`src/rtl/gauss_pkg.sv`:
```
// Shared types and constants for the 1x5 gaussian filter and its frame sequencer.
// No logic; the filter and its controller both import this package.
package gauss_pkg;

    typedef enum logic [2:0] {
        ST_IDLE,
        ST_FLUSH,
        ST_WAIT_SOF,
        ST_STREAM,
        ST_DRAIN
    } state_t;

    localparam int DEF_WIDTH      = 640;
    localparam int DEF_HEIGHT     = 512;
    localparam int DEF_DATA_WIDTH = 8;

    // 1-4-6-4-1 kernel, normalised by a right shift of COEFF_SHIFT.
    localparam int COEFF0      = 1;
    localparam int COEFF1      = 4;
    localparam int COEFF2      = 6;
    localparam int COEFF3      = 4;
    localparam int COEFF4      = 1;
    localparam int COEFF_SHIFT = 4;

    function automatic int cnt_w(input int limit);
        return (limit > 1) ? $clog2(limit) : 1;
    endfunction

endpackage

```
`src/rtl/gauss_line_counter.sv`:
```
// Column/row position of the current pixel with wrap; flags last column and last pixel of frame.
// Flags are combinational from the registered position; advance takes effect on the next edge.
module gauss_line_counter
    import gauss_pkg::*;
#(
    parameter int  WIDTH  = DEF_WIDTH,
    parameter int  HEIGHT = DEF_HEIGHT,
    localparam int COL_W  = cnt_w(WIDTH),
    localparam int ROW_W  = cnt_w(HEIGHT)
) (
    input  logic             clk,
    input  logic             rst_ni,
    input  logic             i_clr,
    input  logic             i_adv,
    output logic [COL_W-1:0] o_col,
    output logic [ROW_W-1:0] o_row,
    output logic             o_last_col,
    output logic             o_eof
);

    localparam logic [COL_W-1:0] COL_MAX = COL_W'(WIDTH - 1);
    localparam logic [ROW_W-1:0] ROW_MAX = ROW_W'(HEIGHT - 1);

    logic [COL_W-1:0] r_col;
    logic [ROW_W-1:0] r_row;
    logic             w_last_col;
    logic             w_last_row;

    assign w_last_col = (r_col == COL_MAX);
    assign w_last_row = (r_row == ROW_MAX);

    always_ff @(posedge clk or negedge rst_ni) begin
        if (!rst_ni) begin
            r_col <= '0;
            r_row <= '0;
        end else if (i_clr) begin
            r_col <= '0;
            r_row <= '0;
        end else if (i_adv) begin
            if (w_last_col) begin
                r_col <= '0;
                r_row <= w_last_row ? '0 : r_row + 1'b1;
            end else begin
                r_col <= r_col + 1'b1;
            end
        end
    end

    assign o_col      = r_col;
    assign o_row      = r_row;
    assign o_last_col = w_last_col;
    assign o_eof      = w_last_col && w_last_row;

endmodule

```
`src/rtl/gauss_frame_ctrl.sv`:
```
// Frame sequencer ahead of the 1x5 gaussian filter: arms frames, aligns to SOF, regenerates tlast, tracks completion.
// Pixel path is one registered cycle; s_axis_tready is tied high, so beats outside a frame are dropped.
module gauss_frame_ctrl
    import gauss_pkg::*;
#(
    parameter int WIDTH         = DEF_WIDTH,
    parameter int HEIGHT        = DEF_HEIGHT,
    parameter int DATA_WIDTH    = DEF_DATA_WIDTH,
    parameter int OUT_LINES     = 510,
    parameter int FLUSH_CYCLES  = 4,
    parameter int DRAIN_TIMEOUT = 4096
) (
    input  logic                  clk,
    input  logic                  rst_ni,
    input  logic                  cfg_start,
    input  logic                  cfg_continuous,
    input  logic                  cfg_abort,
    input  logic [DATA_WIDTH-1:0] s_axis_tdata,
    input  logic                  s_axis_tvalid,
    input  logic                  s_axis_tuser,
    output logic                  s_axis_tready,
    output logic                  f_rst_o,
    output logic [DATA_WIDTH-1:0] f_axis_tdata,
    output logic                  f_axis_tvalid,
    output logic                  f_axis_tlast,
    input  logic                  f_out_tvalid,
    input  logic                  f_out_tlast,
    output logic                  busy_o,
    output logic                  frame_done_o,
    output logic                  err_sof_o,
    output logic                  err_timeout_o,
    output logic [15:0]           frame_cnt_o
);

    localparam int COL_W   = cnt_w(WIDTH);
    localparam int ROW_W   = cnt_w(HEIGHT);
    localparam int FLUSH_W = cnt_w(FLUSH_CYCLES);
    localparam int LINE_W  = cnt_w(OUT_LINES + 1);
    localparam int TO_W    = cnt_w(DRAIN_TIMEOUT);

    localparam logic [FLUSH_W-1:0] FLUSH_LAST = FLUSH_W'(FLUSH_CYCLES - 1);
    localparam logic [LINE_W-1:0]  LINES_MAX  = LINE_W'(OUT_LINES);
    localparam logic [TO_W-1:0]    TO_LAST    = TO_W'(DRAIN_TIMEOUT - 1);

    logic [1:0]            r_rst_sync;
    logic                  w_rst_n;
    state_t                r_state;
    logic                  r_f_rst;
    logic                  r_f_tvalid;
    logic                  r_f_tlast;
    logic [DATA_WIDTH-1:0] r_f_tdata;
    logic                  r_done;
    logic                  r_err_sof;
    logic                  r_err_to;
    logic [15:0]           r_frame_cnt;
    logic [FLUSH_W-1:0]    r_flush;
    logic [LINE_W-1:0]     r_lines;
    logic [TO_W-1:0]       r_to;

    logic [COL_W-1:0]      w_col;
    logic [ROW_W-1:0]      w_row;
    logic                  w_last_col;
    logic                  w_eof;
    logic                  w_abort;
    logic                  w_bad_sof;
    logic                  w_fwd;
    logic                  w_clr;
    logic                  w_out_last;
    logic [LINE_W-1:0]     w_lines_nxt;

    // Reset asserts asynchronously but releases on the clock so all state leaves reset together.
    always_ff @(posedge clk or negedge rst_ni) begin
        if (!rst_ni) begin
            r_rst_sync <= '0;
        end else begin
            r_rst_sync <= {r_rst_sync[0], 1'b1};
        end
    end

    assign w_rst_n = r_rst_sync[1];

    gauss_line_counter #(
        .WIDTH  (WIDTH),
        .HEIGHT (HEIGHT)
    ) u_line_counter (
        .clk        (clk),
        .rst_ni     (w_rst_n),
        .i_clr      (w_clr),
        .i_adv      (w_fwd),
        .o_col      (w_col),
        .o_row      (w_row),
        .o_last_col (w_last_col),
        .o_eof      (w_eof)
    );

    always_comb begin
        w_abort     = cfg_abort && (r_state != ST_IDLE);
        w_bad_sof   = (r_state == ST_STREAM) && s_axis_tvalid && s_axis_tuser
                      && !((w_col == '0) && (w_row == '0));
        w_fwd       = !w_abort && s_axis_tvalid
                      && (((r_state == ST_WAIT_SOF) && s_axis_tuser)
                          || ((r_state == ST_STREAM) && !w_bad_sof));
        w_clr       = w_abort || w_bad_sof || (r_state == ST_IDLE) || (r_state == ST_FLUSH);
        w_out_last  = f_out_tvalid && f_out_tlast;
        w_lines_nxt = (r_lines == LINES_MAX) ? r_lines : r_lines + 1'b1;
    end

    always_ff @(posedge clk or negedge w_rst_n) begin
        if (!w_rst_n) begin
            r_state     <= ST_IDLE;
            r_f_rst     <= 1'b1;
            r_f_tvalid  <= 1'b0;
            r_f_tlast   <= 1'b0;
            r_f_tdata   <= '0;
            r_done      <= 1'b0;
            r_err_sof   <= 1'b0;
            r_err_to    <= 1'b0;
            r_frame_cnt <= '0;
            r_flush     <= '0;
            r_lines     <= '0;
            r_to        <= '0;
        end else begin
            r_f_tvalid <= 1'b0;
            r_f_tlast  <= 1'b0;
            r_done     <= 1'b0;
            if (w_fwd) begin
                r_f_tvalid <= 1'b1;
                r_f_tlast  <= w_last_col;
                r_f_tdata  <= s_axis_tdata;
            end

            if (w_abort) begin
                r_state <= ST_IDLE;
                r_f_rst <= 1'b1;
                r_flush <= '0;
                r_lines <= '0;
                r_to    <= '0;
            end else begin
                case (r_state)
                    ST_IDLE: begin
                        if (cfg_start) begin
                            r_state   <= ST_FLUSH;
                            r_err_sof <= 1'b0;
                            r_err_to  <= 1'b0;
                            r_flush   <= FLUSH_LAST;
                        end
                    end
                    ST_FLUSH: begin
                        if (r_flush == '0) begin
                            r_state <= ST_WAIT_SOF;
                            r_f_rst <= 1'b0;
                        end else begin
                            r_flush <= r_flush - 1'b1;
                        end
                    end
                    ST_WAIT_SOF: begin
                        if (w_fwd) begin
                            r_state <= w_eof ? ST_DRAIN : ST_STREAM;
                            r_lines <= '0;
                            r_to    <= '0;
                        end
                    end
                    ST_STREAM: begin
                        // A misplaced SOF drops the beat and retries the frame from a fresh flush.
                        if (w_bad_sof) begin
                            r_state   <= ST_FLUSH;
                            r_f_rst   <= 1'b1;
                            r_err_sof <= 1'b1;
                            r_flush   <= FLUSH_LAST;
                        end else if (w_fwd && w_eof) begin
                            r_state <= ST_DRAIN;
                            r_lines <= '0;
                            r_to    <= '0;
                        end
                    end
                    ST_DRAIN: begin
                        if (w_out_last) begin
                            r_lines <= w_lines_nxt;
                            r_to    <= '0;
                            if (w_lines_nxt == LINES_MAX) begin
                                r_done      <= 1'b1;
                                r_frame_cnt <= r_frame_cnt + 16'd1;
                                r_f_rst     <= 1'b1;
                                r_flush     <= FLUSH_LAST;
                                r_state     <= cfg_continuous ? ST_FLUSH : ST_IDLE;
                            end
                        end else if (r_to == TO_LAST) begin
                            r_err_to <= 1'b1;
                            r_f_rst  <= 1'b1;
                            r_state  <= ST_IDLE;
                        end else begin
                            r_to <= r_to + 1'b1;
                        end
                    end
                    default: begin
                        r_state <= ST_IDLE;
                        r_f_rst <= 1'b1;
                    end
                endcase
            end
        end
    end

    assign s_axis_tready = 1'b1;
    assign f_rst_o       = r_f_rst;
    assign f_axis_tdata  = r_f_tdata;
    assign f_axis_tvalid = r_f_tvalid;
    assign f_axis_tlast  = r_f_tlast;
    assign busy_o        = (r_state != ST_IDLE);
    assign frame_done_o  = r_done;
    assign err_sof_o     = r_err_sof;
    assign err_timeout_o = r_err_to;
    assign frame_cnt_o   = r_frame_cnt;

endmodule

```
`config.mk`:
```
export PLATFORM = asap7
export DESIGN_NAME = gauss_frame_ctrl
export DESIGN_NICKNAME = d
export VERILOG_FILES = /design/src/rtl/gauss_pkg.sv /design/src/rtl/gauss_line_counter.sv /design/src/rtl/gauss_frame_ctrl.sv
export SDC_FILE = /design/constraint.sdc
export NUM_CORES = 1
export LEC_CHECK = 0
export BUFFER_PORTS_ARGS = -buffer_cell BUFx2_ASAP7_75t_R
export CORE_AREA = 1 1 13.7 13.9
export CORNER = TC
export DETAILED_ROUTE_END_ITERATION = 8
export DIE_AREA = 0 0 14.7 14.9
export PLACE_DENSITY = 0.7
export SLEW_MARGIN = 20
export SYNTH_ARGS = -nofsm -noshare
export SYNTH_HDL_FRONTEND = slang
export SYNTH_SLANG_ARGS = --single-unit
```
`constraint.sdc`:
```
# times in ps, capacitances in fF
create_clock -name clk -period 1085 [get_ports clk]
set_input_delay 325.5 -clock clk [delete_from_list [all_inputs] [get_ports clk]]
set_output_delay 325.5 -clock clk [all_outputs]
set_load 1 [all_outputs]
```
`asap7_excerpts/config.mk`:
```
# From asap7/config.mk (excerpt)
# A value set with ?= is a default, which the design's own settings replace.
export DONT_USE_CELLS          = *x1p*_ASAP7* *xp*_ASAP7*
export DONT_USE_CELLS          += SDF* ICG*
export MIN_ROUTING_LAYER       ?= M2
export MIN_CLK_ROUTING_LAYER   ?= M4
export MAX_ROUTING_LAYER       ?= M7
```
`asap7_excerpts/tech.lef`:
```
# From asap7/lef/asap7_tech_1x_201209.lef (excerpt)
LAYER M2
  TYPE ROUTING ;
  DIRECTION HORIZONTAL ;
  WIDTH 0.018 ;
  PITCH 0.045 0.036 ;
END M2
LAYER M3
  TYPE ROUTING ;
  DIRECTION VERTICAL ;
  PITCH 0.036 ;
  WIDTH 0.018 ;
END M3
LAYER M4
  TYPE ROUTING ;
  DIRECTION HORIZONTAL ;
  PITCH 0.048 ;
  WIDTH 0.024 ;
END M4
LAYER M5
  TYPE ROUTING ;
  DIRECTION VERTICAL ;
  PITCH 0.048 ;
  WIDTH 0.024 ;
END M5
LAYER M6
  TYPE ROUTING ;
  DIRECTION HORIZONTAL ;
  PITCH 0.064 ;
  WIDTH 0.032 ;
END M6
LAYER M7
  TYPE ROUTING ;
  DIRECTION VERTICAL ;
  PITCH 0.064 ;
  WIDTH 0.032 ;
  TYPE ROUTING ;
  DIRECTION VERTICAL ;
END M7
# From asap7/lef/asap7sc7p5t_28_R_1x_220121a.lef (excerpt)
SITE asap7sc7p5t
  CLASS CORE ;
  SIZE 0.054 BY 0.270 ;
END asap7sc7p5t
```
`asap7_excerpts/setRC.tcl`:
```
# From asap7/setRC.tcl (excerpt)
# kohm/um and fF/um, for estimates until the routed wires are extracted.
set_layer_rc -layer M2 -resistance 4.62311E-02 -capacitance 1.84542E-01
set_layer_rc -layer M3 -resistance 3.63251E-02 -capacitance 1.53955E-01
set_layer_rc -layer M4 -resistance 2.03083E-02 -capacitance 1.89434E-01
set_layer_rc -layer M5 -resistance 1.93005E-02 -capacitance 1.71593E-01
set_layer_rc -layer M6 -resistance 1.18619E-02 -capacitance 1.76146E-01
set_layer_rc -layer M7 -resistance 1.25311E-02 -capacitance 1.47030E-01
set_wire_rc -signal -resistance 3.23151E-02 -capacitance 1.73323E-01
set_wire_rc -clock -resistance 5.13971E-02 -capacitance 1.44549E-01
```
`asap7_excerpts/cells.lib`:
```
/* Excerpt of the cell library that the flow read, with its values unchanged. Cells: for some kinds
   of gate, the type with the most instances after synthesis of run 1. It also covers part of the
   worst setup path after layout of run 1. Delay tables are given for some arcs of that path.
   Further tables are examples, with their first few index points only. Units and nominal
   conditions, the same in each file, are given once. Everything else is left out. */
/* asap7/lib/NLDM/asap7sc7p5t_INVBUF_RVT_TT_nldm_220122.lib.gz */
library (asap7sc7p5t_INVBUF_RVT_TT_nldm_211120) {
  delay_model : table_lookup;
  capacitive_load_unit (1,ff);
  leakage_power_unit : "1pW";
  time_unit : "1ps";
  voltage_unit : "1V";
  input_threshold_pct_fall : 50;
  input_threshold_pct_rise : 50;
  nom_temperature : 25;
  nom_voltage : 0.7;
  output_threshold_pct_fall : 50;
  output_threshold_pct_rise : 50;
  slew_lower_threshold_pct_fall : 10;
  slew_lower_threshold_pct_rise : 10;
  slew_upper_threshold_pct_fall : 90;
  slew_upper_threshold_pct_rise : 90;
  operating_conditions (PVT_0P7V_25C) {
    process : 1;
    temperature : 25;
    voltage : 0.7;
  }
  lu_table_template (delay_template_7x7_x1) {
    variable_1 : input_net_transition;
    variable_2 : total_output_net_capacitance;
  }
  cell (BUFx2_ASAP7_75t_R) {
    area : 0.0729;
    pin (Y) {
      direction : output;
      function : "A";
      max_capacitance : 92.16;
      timing () {
        related_pin : "A";
        timing_sense : positive_unate;
        timing_type : combinational;
        cell_fall (delay_template_7x7_x1) {
          index_1 ("5, 10, 20, 40, 80, 160, 320");
          index_2 ("1.44, 2.88, 5.76, 11.52, 23.04, 46.08, 92.16");
          values ( \
            "18.469, 21.5177, 26.7805, 36.4587, 55.2937, 92.8053, 167.651", \
            "20.1543, 23.2247, 28.4881, 38.1668, 57.0363, 94.5265, 169.396", \
            "23.8343, 26.8191, 32.0155, 41.7962, 60.6564, 98.2173, 173.081", \
            "30.2713, 33.4216, 38.7057, 48.4234, 67.1997, 104.667, 179.54", \
            "39.1506, 42.5447, 48.1008, 57.9234, 76.8625, 114.324, 189.127", \
            "51.4428, 55.2048, 61.1634, 71.2342, 90.1515, 127.804, 202.553", \
            "67.8243, 72.1925, 78.8022, 89.4095, 108.375, 145.638, 220.33" \
          );
        }
      }
    }
    pin (A) {
      direction : input;
      capacitance : 0.534279;
      rise_capacitance : 0.534279;
      fall_capacitance : 0.53423;
    }
  }
  cell (INVx1_ASAP7_75t_R) {
    area : 0.04374;
    leakage_power () {
      value : 51.1588;
    }
    pin (Y) {
      direction : output;
      function : "!A";
      max_capacitance : 46.08;
    }
    pin (A) {
      direction : input;
      capacitance : 0.619928;
      rise_capacitance : 0.619928;
      fall_capacitance : 0.619647;
    }
  }
}
/* asap7/lib/NLDM/asap7sc7p5t_SEQ_RVT_TT_nldm_220123.lib */
library (asap7sc7p5t_SEQ_RVT_TT_nldm_220123) {
  power_lut_template (passive_power_template_7x1) {
    variable_1 : input_transition_time;
  }
  cell (DFFASRHQNx1_ASAP7_75t_R) {
    area : 0.37908;
    leakage_power () {
      value : 288.555;
    }
    pin (QN) {
      direction : output;
      function : "IQN";
      max_capacitance : 46.08;
    }
    pin (CLK) {
      direction : input;
      capacitance : 0.462899;
      rise_capacitance : 0.462899;
      fall_capacitance : 0.461096;
      internal_power () {
        when : "(!D * !RESETN * !SETN * !QN)";
        rise_power (passive_power_template_7x1) {
          index_1 ("5, 10");
          values ( \
            "0.267014, 0.264108" \
          );
        }
      }
    }
    pin (D) {
      direction : input;
      capacitance : 0.561679;
      rise_capacitance : 0.561679;
      fall_capacitance : 0.558755;
    }
    pin (RESETN) {
      direction : input;
      capacitance : 0.73979;
      rise_capacitance : 0.73979;
      fall_capacitance : 0.737324;
    }
    pin (SETN) {
      direction : input;
      capacitance : 1.07945;
      rise_capacitance : 1.07724;
      fall_capacitance : 1.07945;
    }
    ff (IQN,IQNN) {
      clear : "!SETN";
      clocked_on : "CLK";
      next_state : "!D";
      preset : "!RESETN";
    }
  }
}
/* asap7/lib/NLDM/asap7sc7p5t_SIMPLE_RVT_TT_nldm_211120.lib.gz */
library (asap7sc7p5t_SIMPLE_RVT_TT_nldm_211120) {
  lu_table_template (delay_template_7x7_x1) {
    variable_1 : input_net_transition;
    variable_2 : total_output_net_capacitance;
  }
  cell (NAND2x1_ASAP7_75t_R) {
    area : 0.08748;
    leakage_power () {
      value : 91.2355;
    }
    pin (Y) {
      direction : output;
      function : "(!A) + (!B)";
      max_capacitance : 46.08;
    }
    pin (A) {
      direction : input;
      capacitance : 0.990183;
      rise_capacitance : 0.990183;
      fall_capacitance : 0.953971;
    }
    pin (B) {
      direction : input;
      capacitance : 0.990331;
      rise_capacitance : 0.988843;
      fall_capacitance : 0.990331;
    }
  }
  cell (OR3x1_ASAP7_75t_R) {
    area : 0.08748;
    leakage_power () {
      value : 98.7865;
    }
    pin (Y) {
      direction : output;
      function : "(A) + (B) + (C)";
      max_capacitance : 46.08;
    }
    pin (A) {
      direction : input;
      capacitance : 0.591509;
      rise_capacitance : 0.591509;
      fall_capacitance : 0.589412;
    }
    pin (B) {
      direction : input;
      capacitance : 0.553062;
      rise_capacitance : 0.541743;
      fall_capacitance : 0.553062;
    }
    pin (C) {
      direction : input;
      capacitance : 0.553348;
      rise_capacitance : 0.540973;
      fall_capacitance : 0.553348;
    }
  }
  cell (OR4x1_ASAP7_75t_R) {
    area : 0.10206;
    pin (Y) {
      direction : output;
      function : "(A) + (B) + (C) + (D)";
      max_capacitance : 46.08;
      timing () {
        related_pin : "C";
        timing_sense : positive_unate;
        timing_type : combinational;
        cell_fall (delay_template_7x7_x1) {
          index_1 ("5, 10, 20, 40, 80, 160, 320");
          index_2 ("0.72, 1.44, 2.88, 5.76, 11.52, 23.04, 46.08");
          values ( \
            "35.9731, 40.037, 46.6531, 57.6871, 77.3839, 115.103, 189.812", \
            "37.0221, 41.0928, 47.6996, 58.7343, 78.4318, 116.153, 190.878", \
            "39.0437, 43.1296, 49.7185, 60.7637, 80.4681, 118.192, 192.902", \
            "42.902, 46.9748, 53.553, 64.5761, 84.3151, 121.999, 196.723", \
            "48.9047, 53.1594, 59.9944, 71.2785, 91.1183, 128.847, 203.599", \
            "57.799, 62.252, 69.3914, 80.9664, 101.113, 139.253, 214.079", \
            "72.4638, 77.395, 85.0351, 97.0847, 117.632, 155.857, 231.049" \
          );
        }
      }
    }
    pin (A) {
      direction : input;
      capacitance : 0.596175;
      rise_capacitance : 0.596175;
      fall_capacitance : 0.592498;
    }
    pin (B) {
      direction : input;
      capacitance : 0.551855;
      rise_capacitance : 0.541074;
      fall_capacitance : 0.551855;
    }
    pin (C) {
      direction : input;
      capacitance : 0.547777;
      rise_capacitance : 0.537029;
      fall_capacitance : 0.547777;
    }
    pin (D) {
      direction : input;
      capacitance : 0.567232;
      rise_capacitance : 0.554792;
      fall_capacitance : 0.567232;
    }
  }
}
```
=== After elaboration in Yosys (flattened, before gate mapping) ===
Index checks and enable logic that the tools add are counted.

* Register bits: 77
* Input port bits: 17
* Output and inout bits: 32
* Logic and storage cells: 146

* Add/sub/neg operators: 6
* Eq/ne operators: 27
* Multiplexer cells: 57
* Bitwise operators: 1
* Reduce and logical (&&, ||, !) cells: 40

{| class="wikitable"
|+ Operators by type and width
! cell !! number
|-
| two-way mux 9 bit || 10
|-
| two-way mux 12 bit || 6
|-
| case mux 12 bit (3 select lines) || 1
|-
| two-way mux 10 bit || 3
|-
| two-way mux 3 bit || 10
|-
| equality test 9 bit, second input constant || 3
|-
| case mux 9 bit (3 select lines) || 1
|-
| != test 3 bit, second input constant || 7
|-
| AND reduction 5 bit || 4
|-
| adder 9 x 1 -> 9 bit, second input constant || 2
|-
| adder 16 x 1 -> 16 bit, second input constant || 1
|-
| two-way mux 1 bit || 15
|-
| case mux 3 bit (5 select lines) || 1
|-
| adder 12 x 1 -> 12 bit, second input constant || 1
|-
| equality test 12 bit, second input constant || 1
|-
| logical AND 1 bit || 12
|-
| two-way mux 2 bit || 6
|-
| != test 4 bit, second input constant || 3
|-
| AND reduction 6 bit || 2
|-
| adder 10 x 1 -> 10 bit, second input constant || 1
|-
| equality test 10 bit, second input constant || 1
|-
| zero test 10 bit || 1
|-
| zero test 9 bit || 1
|-
| != test 2 bit, second input constant || 4
|-
| other kinds (22) || 34
|}

=== Logic depth before layout (Yosys ltp) ===
Gate-level depths: netlist of run 1.

* Word-level depth: 13
* Gate-level depth with buffers: 10
* Mapped depth without buffers: 8

=== Cells and area by module ===
Synthesis of run 1 repeated with hierarchy kept, for this count alone.

* Cells, all modules: 494
* Area, all modules: 67.841 µm²

{| class="wikitable"
|+ By module, submodules not included
! module !! instances !! cells each !! area an instance (µm²) !! sequential area each (µm²)
|-
| gauss_frame_ctrl || 1 || 357 || 49.105 || 21.987
|-
| gauss_line_counter || 1 || 137 || 18.735 || 7.203
|}

=== Worst setup path before layout of run 1 ===
OpenSTA, ideal clock, no wires.

* Path type: in2reg
* Start: input port cfg_abort
* End: register r_frame_cnt[15], in the netlist frame_cnt_o[15]
* Library setup time: 24.6 ps
* Arrival time: 588.6 ps
* Required time: 1060.4 ps
* Path slack: 471.8 ps
* Cell stages on the path: 7
* Buffers on the path: 0
* Path through: INVx1 AND4x1 NAND2x1 OR4x1 OR5x1 OR4x1 XNOR2x1

* Word-level cells in the longest chain between the ends: 3

{| class="wikitable"
|+ Ends and longest elaborated chain
! what !! line !! text
|-
| start: declaration || gauss_frame_ctrl.sv:17 || <nowiki>input logic cfg_abort,</nowiki>
|-
| logical AND 1 bit || gauss_frame_ctrl.sv:97 || <nowiki>w_abort = cfg_abort && (r_state != ST_IDLE);</nowiki>
|-
| inverter 1 bit (no line) || -- ||
|-
| AND reduction 4 bit (no line) || -- ||
|-
| end signal: assignment || gauss_frame_ctrl.sv:182 || <nowiki>r_frame_cnt <= r_frame_cnt + 16'd1;</nowiki>
|-
| end: declaration || gauss_frame_ctrl.sv:55 || <nowiki>logic [15:0] r_frame_cnt;</nowiki>
|}

Every way passes these cells.
A chain may end at the register's enable or synchronous reset.

=== Worst setup path after layout of run 1 ===
Same ends and word-level chain as after synthesis.

=== The excerpt's cells in the synthesized netlist of run 1 ===
{| class="wikitable"
|+ Cells by type
! library cell !! number !! area (µm²)
|-
| DFFASRHQNx1 || 77 || 29.189
|-
| INVx1 || 62 || 2.712
|-
| NAND2x1 || 36 || 3.149
|-
| OR3x1 || 34 || 2.974
|-
| OR4x1 || 28 || 2.858
|-
| BUFx2 || 11 || 0.802
|-
| types not in the excerpt (27) || 199 || 21.331
|-
| total || 447 || 63.015
|}

=== Cell delays on the worst setup path of the routed design of run 1 ===
Extracted parasitics: loads include the wires, and delays are computed at the effective capacitance, not at the whole load.

* Path type: in2reg
* Input arrival: 325.5 ps

{| class="wikitable"
|+ Arc by arc
! library cell !! arc !! edges !! wire delay to the input (ps) !! input transition (ps) !! output load (fF) !! arc delay (ps)
|-
| BUFx2 || A -> Y || fall -> fall || 0.1 || 0.4 || 4.42 || 22.4
|-
| INVx1 || A -> Y || fall -> rise || 0.8 || 20.8 || 3.75 || 24.7
|-
| AND4x1 || C -> Y || rise -> rise || 0.2 || 37.6 || 12.13 || 82.7
|-
| NAND2x1 || B -> Y || rise -> fall || 1.9 || 118.2 || 6.96 || 53.9
|-
| OR4x1 || C -> Y || fall -> fall || 0.7 || 70.5 || 3.22 || 59.7
|-
| OR5x1 || D -> Y || fall -> fall || 0.2 || 32.7 || 1.50 || 54.9
|-
| OR4x1 || D -> Y || fall -> fall || 0.2 || 22.7 || 1.91 || 46.1
|-
| XNOR2x1 || B -> Y || fall -> rise || 0.2 || 23.3 || 0.74 || 14.6
|}

* Arrival time: 688.8 ps
* Required time: 1129.3 ps
* Path slack: 440.5 ps

==> load_flow_metrics.sql, run 1 <==
INSERT INTO impl_metrics (metric_group, metric, value, unit) VALUES
('run_status', 'status', 'completed', ''),
('route', 'm2Wirelength', '446', 'µm'),
('placed_design', 'buffers_added_on_ports', '47', ''),
('grt', 'track_usage', '0.06845', ''),
('route', 'via_per_inst', '6.818', ''),
('worst_setup_path', 'worst_r2r_startpoint', 'r_state[2]', ''),
('final_layout', 'area_growth', '16.64', '%'),
('synth', 'synth.avg_cell_area', '0.1410', 'µm²'),
('timing', 'post-route-period-util', '0.5940', ''),
('timing', 'final_setup_violations', '0', ''),
('power', 'peakVddDrop', '0.9206', 'mV'),
('final_layout', 'ff_latch_area', '29.19', 'µm²'),
('final_layout', 'drive_gt1_frac', '0.2452', ''),
('worst_setup_path', 'critical_path.max_stage_delay', '83', 'ps'),
('clock_network', 'clkSinkCount', '77', ''),
('floorplanning', 'core_area', '160.4', 'µm²'),
('worst_setup_path', 'critical_path_peak_fanout', '15', ''),
('clock_network', 'cts_inserted_buffers', '9', ''),
('final_layout', 'nets', '587', ''),
('timing', 'fin_crit', '644.5', 'ps'),
('clock_network', 'clk_transition_reported_paths', '23', 'ps'),
('timing', 'timing_max_transition_violations_final', '0', ''),
('floorplanning', 'die_area', '219.0', 'µm²'),
('power', 'p_per_area', '2869', 'mW/mm²'),
('worst_setup_path', 'regToRegEndpoint', 'frame_cnt_o[15]', ''),
('worst_setup_path', 'cp_common_cell', 'OR4x1_ASAP7_75t_R', ''),
('timing', 'worst_slew_margin_rel', '0.3626', ''),
('route', 'wire_length_on_m4', '109', 'µm'),
('timing', 'rsz0062_at_grt', 'no', ''),
('floorplanning', 'initial_utilization', '0.3930', ''),
('worst_setup_path', 'cp-start-kind', 'input pin', ''),
('grt', 'grt_overflow_total', '0', ''),
('synth', 'synthesis.instances', '447', ''),
('synth', 'synth_cell_type_count', '33', ''),
('route', 'antenna_violating_nets_post_route', '0', ''),
('worst_setup_path', 'crit_path_start', 'cfg_abort', ''),
('worst_setup_path', 'crit_path_category', 'input pin to register', ''),
('clock_network', 'worstSkewPairLatency', '64', 'ps'),
('worst_setup_path', 'worst_r2r_path_depth', '7', ''),
('clock_network', 'cts-root-to-sink-buffers', '2', ''),
('timing', 'setup_total_negative_slack', '0', 'ps'),
('worst_hold_path', 'hold_path_class', 'register to register', ''),
('worst_setup_path', 'setup.reg_to_reg.worst_slack', '622', 'ps'),
('synth', 'seq_area_frac_synth', '0.4632', ''),
('synth', 'ys_ff_latch', '77', ''),
('worst_setup_path', 'critical-path-slowest-cell', 'AND4x1_ASAP7_75t_R', ''),
('worst_setup_path', 'timing.critical_path.required', '1129', 'ps'),
('final_layout', 'final_design_area_no_fill', '73.50', 'µm²'),
('clock_network', 'cts.root.buffer_cell', 'BUFx4_ASAP7_75t_R', ''),
('final_layout', 'multiInputGateArea', '29.98', 'µm²'),
('floorplanning', 'die-width', '14.70', 'µm'),
('timing', 'tightest_slew', '204.0', 'ps'),
('grt', 'grt_pass1_wl', '1.969', 'mm'),
('grt', 'grt_max_degree', '44', ''),
('route', 'wl_m3', '623', 'µm'),
('worst_setup_path', 'worst_setup_path_endpoint', 'frame_cnt_o[15]', ''),
('final_layout', 'antennaDiodeCount', '0', ''),
('route', 'drt_wl_total', '1.199', 'mm'),
('floorplanning', 'row_count', '47', ''),
('floorplanning', 'die_h', '14.90', 'µm'),
('worst_setup_path', 'endpoint_arrival_time_on_the_critical_path', '689', 'ps'),
('placed_design', 'gp_routability_congestion', '0.5549', ''),
('synth', 'syn_area', '63.02', 'µm²'),
('grt', 'first_global_vias', '4169', ''),
('route', 'starting_drt_drc_count', '105', ''),
('clock_network', 'ctsHoldBuffers', '0', ''),
('timing', 'timing.final.hold_violations', '0', ''),
('timing', 'fmax', '1552', 'MHz'),
('floorplanning', 'design.portCount', '49', ''),
('clock_network', 'htreeDepth', '3', ''),
('clock_network', 'cts.repair.resized', '0', '');
[Yosys cell counts (all sizes together)]
cell | instances | area, µm²
OR4 | 28 | 2.858
OAI22 | 3 | 0.4374
AND5 | 3 | 0.3499
XOR2 | 4 | 0.6415
OA31 | 3 | 0.6561
AND3 | 22 | 1.925
INV | 62 | 2.712
OA21 | 17 | 1.735
OAI21 | 12 | 1.400
DFFASRHQN | 77 | 29.19
NOR2 | 16 | 1.400
AOI21 | 4 | 0.4666
AO221 | 1 | 0.1458
NOR3 | 2 | 0.3208
AND2 | 25 | 2.187
AO21 | 27 | 2.362
OA22 | 1 | 0.1458
OR2 | 11 | 0.9623
NAND2 | 36 | 3.149
OA211 | 5 | 0.5832
AO211 | 1 | 0.2333
BUF | 14 | 1.094
OR5 | 9 | 1.050
AND4 | 11 | 1.123
AO32 | 3 | 0.3499
AOI211 | 2 | 0.3499
AOI221 | 1 | 0.2041
XNOR2 | 12 | 1.968
OR3 | 34 | 2.974
TIEHI | 1 | 0.04374
[cell type report]
| class | instances | area share |
|---|---|---|
| well taps | 94 | 0.03729 |
| repair buffers | 48 | 0.04781 |
| flip-flops and latches | 77 | 0.3971 |
| clock inverters | 2 | 0.001984 |
| inverters | 62 | 0.03710 |
| multi-input cells | 293 | 0.4079 |
| tie cells | 79 | 0.04701 |
| clock buffers | 14 | 0.02380 |
[worst max-delay path, delay by kind of cell]
family,cells,cell delay (ps)
AND/OR/NAND/NOR,5,297
buffers and inverters,2,47
XOR/XNOR,1,15
[state kept, by name, summed over array words and instances, names as in the netlist, 2 cells and up]
| register | count |
|---|---|
| r_state | 3 |
| r_to | 12 |
| frame_cnt_o | 16 |
| r_lines | 9 |
| u_line_counter.o_col | 10 |
| r_flush | 2 |
| u_line_counter.o_row | 9 |
| f_axis_tdata | 8 |
| r_rst_sync | 2 |
[worst min-delay path by stage]
| stage | end | slack, ps | startpoint | cells past startpoint |
|---|---|---|---|---|
| after floorplan | r_rst_sync[1] | 47 | r_rst_sync[0] | 1 |
| after global placement | r_rst_sync[1] | 47 | r_rst_sync[0] | 1 |
| after detailed placement | r_rst_sync[1] | 49 | r_rst_sync[0] | 1 |
| after CTS | r_rst_sync[1] | 48 | r_rst_sync[0] | 1 |
| after global routing | r_rst_sync[1] | 49 | r_rst_sync[0] | 1 |
| final | r_rst_sync[1] | 48 | r_rst_sync[0] | 1 |
[layer usage]
| layer | part of all wire | vias to the layer above | global-route usage |
|---|---|---|---|
| M7 | 0 | - | 0 |
| M6 | 0 | 0 | 0 |
| M5 | 0.017 | 0 | 0.01172 |
| M4 | 0.091 | 34 | 0.03124 |
| M3 | 0.52 | 228 | 0.1422 |
| M2 | 0.37 | 2592 | 0.1481 |
| M1 | - | 1707 | - |
[per-stage QoR]
step / power (mW) / instances / hold WS [ps] / utilization / setup slack, ps
3_5_place_dp: 0.1537 / 653 / 48.53 / 0.4465 / 374.5
3_3_place_gp: 0.1529 / 653 / 47.31 / 0.4465 / 382.9
4_1_cts: 0.2125 / 669 / 47.95 / 0.4584 / 445.0
2_1_floorplan: 0.1405 / 525 / 46.63 / - / 471.8
5_1_grt: 0.2199 / 669 / 49.41 / 0.4584 / 432.7
6_report: 0.2109 / 669 / 47.63 / 0.4584 / 440.5
[placed cells by master, fill, tap and decap left out, types with 11 or more instances in the layout]
master | netlist | layout
TIEHIx1_ASAP7_75t_R | 1 | 79
DFFASRHQNx1_ASAP7_75t_R | 77 | 77
INVx1_ASAP7_75t_R | 62 | 61
BUFx2_ASAP7_75t_R | 11 | 48
NAND2x1_ASAP7_75t_R | 36 | 36
OR3x1_ASAP7_75t_R | 34 | 34
OR4x1_ASAP7_75t_R | 28 | 28
AO21x1_ASAP7_75t_R | 27 | 27
AND2x2_ASAP7_75t_R | 25 | 25
AND3x1_ASAP7_75t_R | 22 | 22
OA21x2_ASAP7_75t_R | 17 | 17
NOR2x1_ASAP7_75t_R | 16 | 16
OAI21x1_ASAP7_75t_R | 12 | 12
AND4x1_ASAP7_75t_R | 11 | 11
OR2x2_ASAP7_75t_R | 11 | 11
[report_power, final]
group          leakage, nW  internal (mW)  switching, mW  total (mW)
registers             11.5         0.0634        0.00679      0.0702
clock network         2.39         0.0303         0.0286      0.0590
logic                 38.6         0.0355         0.0461      0.0817
[kinds of logic (layout without fill, tap and decap cells)]
family | count (synthesis) | after routing | synth area share
other | 1 | 79 | 0.0006941
xor gates and xnor gates | 16 | 16 | 0.04142
buffers and inverters | 76 | 126 | 0.06039
and+or+nand+nor | 197 | 197 | 0.2904
AOI/OAI and AO/OA | 80 | 80 | 0.1439
DFF | 77 | 77 | 0.4632
Note: power is estimated with default switching activity, not from simulation.
==> run 2: changes to the inputs <==
==> constraint.sdc (replaced) <==
# times in ps, capacitances in fF
create_clock -name clk -period 630 [get_ports clk]
set_input_delay 189 -clock clk [delete_from_list [all_inputs] [get_ports clk]]
set_output_delay 189 -clock clk [all_outputs]
set_load 1 [all_outputs]
==> run 2 against run 1 <==
  * Utilization is 0.082 points lower
  * Sequential share of layout area is 0.071 points higher
  * Clock skew is 0.69 ps higher
  * Combinational power is 73% higher
  * Die area stayed put
  * Non-clock buffer count is 1 higher
  * Global-route usage is 0.11 points lower
  * Largest power group unchanged
  * Highest routed layer unchanged
==> load_flow_metrics.sql, run 2 (synthesis results as in run 1) <==
INSERT INTO impl_metrics (metric_group, metric, value, unit) VALUES
('worst_setup_path', 'critical_path.cell_chain', 'AND3x1 -> INVx1 -> BUFx2', ''),
('run', 'max_cap_viol_count', '0', ''),
('timing', 'setup_total_negative_slack', '0', 'ps'),
('timing', 'clock_skew', '4.378', 'ps'),
('route', 'antenna_violating_nets_post_route', '0', ''),
('clock_network', 'cts_inserted_buffers', '9', ''),
('final_layout', 'fin_cells', '668', ''),
('worst_setup_path', 'cp_top_family', 'flip-flops', ''),
('timing', 'post-route-period-util', '0.7089', ''),
('timing', 'timing_max_transition_violations_final', '0', ''),
('clock_network', 'cts_tree', 'built', ''),
('timing', 'final_setup_violations', '0', ''),
('timing', 'fmax', '2239', 'MHz'),
('worst_setup_path', 'worst_r2r_startpoint', 'r_state[0]', ''),
('route', 'route.vias.total', '4424', ''),
('grt', 'first_global_vias', '4193', ''),
('power', 'power_frac_clock', '0.267', ''),
('route', 'drt_wl_total', '1.172', 'mm'),
('power', 'seqPwrFrac', '0.339', ''),
('power', 'power_dissipated_by_switching_net_loads', '0.1373', 'mW'),
('placed_design', 'hpwl_detailed', '883.8', 'µm'),
('worst_setup_path', 'critical_path.max_stage_delay', '98', 'ps'),
('timing', 'fin_crit', '446.6', 'ps'),
('floorplanning', 'core_area', '160.4', 'µm²'),
('clock_network', 'htreeDepth', '3', ''),
('power', 'p_per_area', '4857', 'mW/mm²'),
('clock_network', 'clk_transition_reported_paths', '22', 'ps'),
('clock_network', 'cts-root-to-sink-buffers', '2', ''),
('floorplanning', 'design.portCount', '49', ''),
('final_layout', 'nets', '588', ''),
('floorplanning', 'die_area', '219.0', 'µm²'),
('grt', 'grt_overflow_total', '0', ''),
('power', 'switching_share', '0.3852', ''),
('power', 'peakVddDrop', '1.520', 'mV'),
('clock_network', 'cts.repair.resized', '0', ''),
('placed_design', 'place.detailed.instances', '654', ''),
('power', 'cell_leakage_power', '52.44', 'nW'),
('timing', 'worst_slew_margin_rel', '0.3840', ''),
('worst_setup_path', 'crit_path_category', 'register to output port', ''),
('worst_setup_path', 'end_kind', 'output port', ''),
('worst_setup_path', 'critical_path_peak_fanout', '12', ''),
('floorplanning', 'die-width', '14.70', 'µm'),
('final_layout', 'final_layout_fill_cell_count', '812', ''),
('power', 'p_int', '0.2190', 'mW'),
('worst_setup_path', 'timing.critical_path.required', '441', 'ps'),
('floorplanning', 'die_h', '14.90', 'µm'),
('worst_hold_path', 'hold_path_startpoint', 'r_rst_sync[0]', ''),
('final_layout', 'antennaDiodeCount', '0', ''),
('timing', 'timing.final.hold_violations', '0', ''),
('route', 'starting_drt_drc_count', '119', ''),
('timing', 'tightest_slew', '197.1', 'ps'),
('clock_network', 'post-cts-setup-buffers', '0', ''),
('worst_setup_path', 'crit_path_start', 'r_state[2]', ''),
('final_layout', 'largest_reg_flops', '16', ''),
('placed_design', 'gp_routability_congestion', '0.5671', ''),
('worst_setup_path', 'path_buf_inv', '2', ''),
('final_layout', 'drive_gt1_frac', '0.2439', ''),
('worst_setup_path', 'endpoint_arrival_time_on_the_critical_path', '258', 'ps'),
('grt', 'grt_pass1_wl', '1.947', 'mm'),
('floorplanning', 'initial_utilization', '0.3930', ''),
('route', 'detailedRoute.firstPassIterationCount', '3', ''),
('placed_design', 'buffers_added_on_ports', '47', ''),
('route', 'drt_drc_violations_left', '0', ''),
('clock_network', 'clkSinkCount', '77', ''),
('worst_setup_path', 'critical-path-slowest-cell', 'DFFASRHQNx1_ASAP7_75t_R', ''),
('final_layout', 'most_frequent_cells_in_the_layout', 'TIEHIx1_ASAP7_75t_R, DFFASRHQNx1_ASAP7_75t_R, INVx1_ASAP7_75t_R', ''),
('worst_setup_path', 'cp-start-kind', 'register', ''),
('final_layout', 'area_growth', '16.43', '%'),
('clock_network', 'ctsHoldBuffers', '0', ''),
('clock_network', 'worstSkewPairLatency', '64', 'ps'),
('power', 'share_comb_of_total_power', '0.394', ''),
('worst_hold_path', 'hold_path_class', 'register to register', ''),
('final_layout', 'mostFrequentLayoutCell', 'TIEHIx1_ASAP7_75t_R', ''),
('timing', 'rsz0062_at_grt', 'no', ''),
('clock_network', 'cts.root.buffer_cell', 'BUFx4_ASAP7_75t_R', ''),
('grt', 'grt_max_degree', '44', ''),
('floorplanning', 'row_count', '47', ''),
('route', 'drt-wirelength-per-cell', '1.754', 'µm'),
('route', 'via_per_inst', '6.623', ''),
('run_status', 'status', 'completed', ''),
('grt', 'track_usage', '0.06736', '');
run 2: changes by cell type in the layout (fill, tap and decap cells not counted):
| cell | change |
|---|---|
| BUFx3_ASAP7_75t_R | +1 |
| BUFx8_ASAP7_75t_R | -2 |
| INVx3_ASAP7_75t_R | -2 |
| BUFx2_ASAP7_75t_R | +1 |
| BUFx10_ASAP7_75t_R | +1 |
run 2: power groups by stage:
stage | combinational [mW] | sequential [mW] | clock (mW)
after floorplan | 0.122 | 0.120 | 0
after CTS | 0.141 | 0.121 | 0.0971
after detailed placement | 0.140 | 0.124 | 0
after global placement | 0.140 | 0.124 | 0
final | 0.141 | 0.121 | 0.0950
after global routing | 0.148 | 0.122 | 0.102
run 2: per-stage QoR:
step / power (mW) / hold WS [ps] / instance area, µm² / util / setup WS (ps)
final: 0.3564 / 47.48 / 73.37 / 0.4575 / 183.4
after CTS: 0.3588 / 47.73 / 73.37 / 0.4575 / 181.2
after floorplan: 0.2419 / 46.63 / 66.43 / - / 153.3
after global routing: 0.3720 / 50.06 / 73.37 / 0.4575 / 170.5
after global placement: 0.2632 / 47.33 / 71.69 / 0.4471 / 129.3
after detailed placement: 0.2642 / 48.18 / 71.69 / 0.4471 / 124.4
run 2: per-layer routing:
layer	vias up	wire length [µm]	global-route usage
M3	215	599	0.1360
M1	1705	-	-
M5	0	20	0.01432
M2	2474	442	0.1490
M4	30	109	0.02977
M6	0	0	0
M7	-	0	0
run 2: area by class of cell:
class / count / area, µm² / share of cell area
multi-input cells: 293 / 29.98 / 0.4086
flip-flops and latches: 77 / 29.19 / 0.3979
clock buffers: 14 / 1.677 / 0.02285
tie cells: 79 / 3.455 / 0.04710
inverters: 62 / 2.726 / 0.03716
well taps: 94 / 2.741 / 0.03736
repair buffers: 49 / 3.601 / 0.04909
run 2: worst register-to-register path, stage by stage (launching register included):
cell and delay [ps]:
DFFASRHQNx1_ASAP7_75t_R 96, INVx1_ASAP7_75t_R 49, AND5x1_ASAP7_75t_R 50, AOI211x1_ASAP7_75t_R 45, OR2x2_ASAP7_75t_R 63, OR3x1_ASAP7_75t_R 50, XOR2x2_ASAP7_75t_R 39, AND2x2_ASAP7_75t_R 19
run 2: path summary, 6_finish.rpt:
| kind | end | slack, ps | depth (start not counted) |
|---|---|---|---|
| worst max register to register | u_line_counter.o_row[1] | 201 | 7 |
| worst min register to register | r_rst_sync[1] | 47 | 1 |
| max in group asynchronous | r_lines[5] | 408 | 2 |
| min in group asynchronous | f_axis_tdata[7] | 84 | 1 |
| worst min-delay path | r_rst_sync[1] | 47 | 1 |
| worst max-delay path | busy_o | 183 | 3 |
==> run 3: changes to the inputs <==
==> constraint.sdc (replaced) <==
# times in ps, capacitances in fF
create_clock -name clk -period 420 [get_ports clk]
set_input_delay 126 -clock clk [delete_from_list [all_inputs] [get_ports clk]]
set_output_delay 126 -clock clk [all_outputs]
set_load 1 [all_outputs]
==> run 3 against run 2 <==
  * Non-clock buffer count increased by 28
  * Sequential power increased by 49%
  * Highest routed layer unchanged
  * Die area unchanged
==> load_flow_metrics.sql, run 3 (synthesis results as in run 1) <==
INSERT INTO impl_metrics (metric_group, metric, value, unit) VALUES
('clock_network', 'clk_transition_reported_paths', '23', 'ps'),
('grt', 'grt_pass1_wl', '2.002', 'mm'),
('final_layout', 'multiInputGateArea', '29.98', 'µm²'),
('floorplanning', 'core_area', '160.4', 'µm²'),
('power', 'share_comb_of_total_power', '0.394', ''),
('power', 'switching_share', '0.3763', ''),
('route', 'wl_m3', '601', 'µm'),
('worst_setup_path', 'cp-start-kind', 'register', ''),
('final_layout', 'final_layout_fill_cell_count', '828', ''),
('worst_setup_path', 'path_buf_inv', '0', ''),
('route', 'antenna_violating_nets_post_route', '0', ''),
('route', 'wire_length_on_m4', '115', 'µm'),
('power', 'peakVddDrop', '2.317', 'mV'),
('grt', 'grt_util_m4', '0.02811', ''),
('clock_network', 'worstSkewPairLatency', '65', 'ps'),
('grt', 'first_global_vias', '4327', ''),
('clock_network', 'ctsHoldBuffers', '0', ''),
('final_layout', 'most_frequent_cells_in_the_layout', 'TIEHIx1_ASAP7_75t_R, DFFASRHQNx1_ASAP7_75t_R, INVx1_ASAP7_75t_R', ''),
('route', 'route.vias.total', '4592', ''),
('final_layout', 'nets', '616', ''),
('worst_setup_path', 'cp_top_family', 'simple AND/OR/NAND/NOR gates', ''),
('floorplanning', 'initial_utilization', '0.3930', ''),
('power', 'p_per_area', '7416', 'mW/mm²'),
('route', 'drt-wirelength-per-cell', '1.726', 'µm'),
('clock_network', 'cts.root.buffer_cell', 'BUFx4_ASAP7_75t_R', ''),
('grt', 'm3_usage', '0.1397', ''),
('route', 'm2Wirelength', '454', 'µm'),
('clock_network', 'clkSinkCount', '77', ''),
('clock_network', 'cts-root-to-sink-buffers', '2', ''),
('final_layout', 'ff_latch_area', '29.19', 'µm²'),
('worst_setup_path', 'cp_common_cell', 'OR4x1_ASAP7_75t_R', ''),
('timing', 'fin_crit', '395.4', 'ps'),
('worst_setup_path', 'critical_path.cell_chain', 'OR4x1 -> OR5x1 -> AO21x1 -> OR4x1 -> OR5x1 -> OR4x1 -> XNOR2x1', ''),
('worst_setup_path', 'critical_path.max_stage_delay', '77', 'ps'),
('grt', 'track_usage', '0.06965', ''),
('final_layout', 'drive_gt1_frac', '0.2815', ''),
('clock_network', 'cts_tree', 'built', ''),
('power', 'power_frac_clock', '0.288', ''),
('run_status', 'status', 'completed', ''),
('placed_design', 'gp_routability_congestion', '0.5759', ''),
('floorplanning', 'row_count', '47', ''),
('power', 'seqPwrFrac', '0.318', ''),
('timing', 'rsz0062_at_grt', 'no', ''),
('floorplanning', 'design.portCount', '49', ''),
('run', 'max_cap_viol_count', '0', ''),
('grt', 'grt_busiest_layer', 'M2', ''),
('clock_network', 'post-cts-setup-buffers', '0', ''),
('grt', 'grt_max_degree', '49', ''),
('route', 'starting_drt_drc_count', '109', ''),
('worst_setup_path', 'crit_path_category', 'register to register', ''),
('worst_setup_path', 'critical_path_peak_fanout', '4', ''),
('floorplanning', 'die_h', '14.90', 'µm'),
('power', 'p_int', '0.3529', 'mW'),
('placed_design', 'buffers_added_on_ports', '47', ''),
('final_layout', 'area_growth', '21.10', '%'),
('grt', 'grt_overflow_total', '0', ''),
('timing', 'timing_max_transition_violations_final', '0', ''),
('worst_hold_path', 'hold_path_class', 'register to register', ''),
('timing', 'timing.final.hold_violations', '0', ''),
('timing', 'tightest_slew', '214.2', 'ps'),
('floorplanning', 'die-width', '14.70', 'µm'),
('timing', 'setup_total_negative_slack', '0', 'ps'),
('clock_network', 'cts_inserted_buffers', '9', ''),
('route', 'detailedRoute.firstPassIterationCount', '4', ''),
('final_layout', 'antennaDiodeCount', '0', ''),
('clock_network', 'htreeDepth', '3', ''),
('placed_design', 'hpwl_detailed', '917.4', 'µm'),
('clock_network', 'cts.repair.resized', '0', ''),
('timing', 'postLayoutSetupSlackWorst', '24.57', 'ps'),
('route', 'drt_drc_violations_left', '0', ''),
('floorplanning', 'die_area', '219.0', 'µm²'),
('timing', 'clock_skew', '4.727', 'ps'),
('final_layout', 'mostFrequentLayoutCell', 'TIEHIx1_ASAP7_75t_R', ''),
('route', 'via_per_inst', '6.579', ''),
('worst_setup_path', 'end_kind', 'register', ''),
('route', 'drt_wl_total', '1.205', 'mm'),
('power', 'cell_leakage_power', '58.56', 'nW'),
('timing', 'final_setup_violations', '0', ''),
('worst_setup_path', 'endpoint_arrival_time_on_the_critical_path', '442', 'ps'),
('power', 'power_dissipated_by_switching_net_loads', '0.2129', 'mW'),
('timing', 'fmax', '2529', 'MHz'),
('grt', 'grt.m2_usage', '0.1560', ''),
('worst_setup_path', 'critical-path-slowest-cell', 'DFFASRHQNx1_ASAP7_75t_R', ''),
('worst_setup_path', 'timing.critical_path.required', '467', 'ps'),
('placed_design', 'pre_cts_ws', '20.81', 'ps'),
('final_layout', 'largest_reg_flops', '16', ''),
('timing', 'post-route-period-util', '0.9415', ''),
('timing', 'worst_slew_margin_rel', '0.3305', '');
-- run 3: cell count changes in the layout (fill, tap and decap cells not counted), sizes merged --
cell | previous run | this run
BUF | 63 | 92
INV | 62 | 63
-- run 3: cell type report --
type / count / area share
tap: 94 / 0.03592
clock inverter: 1 / 0.0009553
inverter: 62 / 0.03573
clock buffer: 15 / 0.02598
timing repair buffer: 77 / 0.08082
tie: 79 / 0.04528
sequential: 77 / 0.3825
multi-input combinational: 293 / 0.3928
-- run 3: worst paths after layout --
check / start / depth (start not counted) / slack [ps] / to
worst max-delay path: r_lines[7] / 7 / 25 / frame_cnt_o[15]
worst min-delay path: r_rst_sync[0] / 1 / 47 / r_rst_sync[1]
worst max register to register: r_lines[7] / 7 / 25 / frame_cnt_o[15]
worst min register to register: r_rst_sync[0] / 1 / 47 / r_rst_sync[1]
max in group asynchronous: r_rst_sync[1] / 2 / 214 / u_line_counter.o_row[0]
min in group asynchronous: rst_ni / 1 / 48 / r_rst_sync[0]
-- run 3: power groups by stage --
stage	combinational, mW	sequential (mW)	clock (mW)
after floorplan	0.183	0.180	0
after global placement	0.219	0.184	0
after detailed placement	0.221	0.184	0
after CTS	0.222	0.180	0.165
after global routing	0.234	0.181	0.172
final	0.223	0.180	0.163
-- run 3: worst register-to-register path, stage delays in order (launching register included) --
cell and delay [ps]:
DFFASRHQNx1_ASAP7_75t_R 77, OR4x1_ASAP7_75t_R 56, OR5x1_ASAP7_75t_R 51, AO21x1_ASAP7_75t_R 30
OR4x1_ASAP7_75t_R 48, OR5x1_ASAP7_75t_R 55, OR4x1_ASAP7_75t_R 46, XNOR2x1_ASAP7_75t_R 15
-- run 3: routing by layer --
metal,part of all wire,up-vias
M7,0,-
M6,0,0
M5,0.028,0
M4,0.095,43
M3,0.50,238
M2,0.38,2546
M1,-,1765
-- run 3: metrics by stage --
| stage | instances | power (mW) | area (µm²) | hold slack (ps) | utilization |
|---|---|---|---|---|---|
| floorplan | 525 | 0.3628 | 66.43 | 46.63 | - |
| global placement | 682 | 0.4028 | 74.26 | 47.24 | 0.4631 |
| detailed placement | 682 | 0.4057 | 74.26 | 47.59 | 0.4631 |
| CTS | 698 | 0.5673 | 76.31 | 45.74 | 0.4759 |
| global route | 698 | 0.5872 | 76.31 | 42.21 | 0.4759 |
| finish | 698 | 0.5659 | 76.31 | 46.51 | 0.4759 |
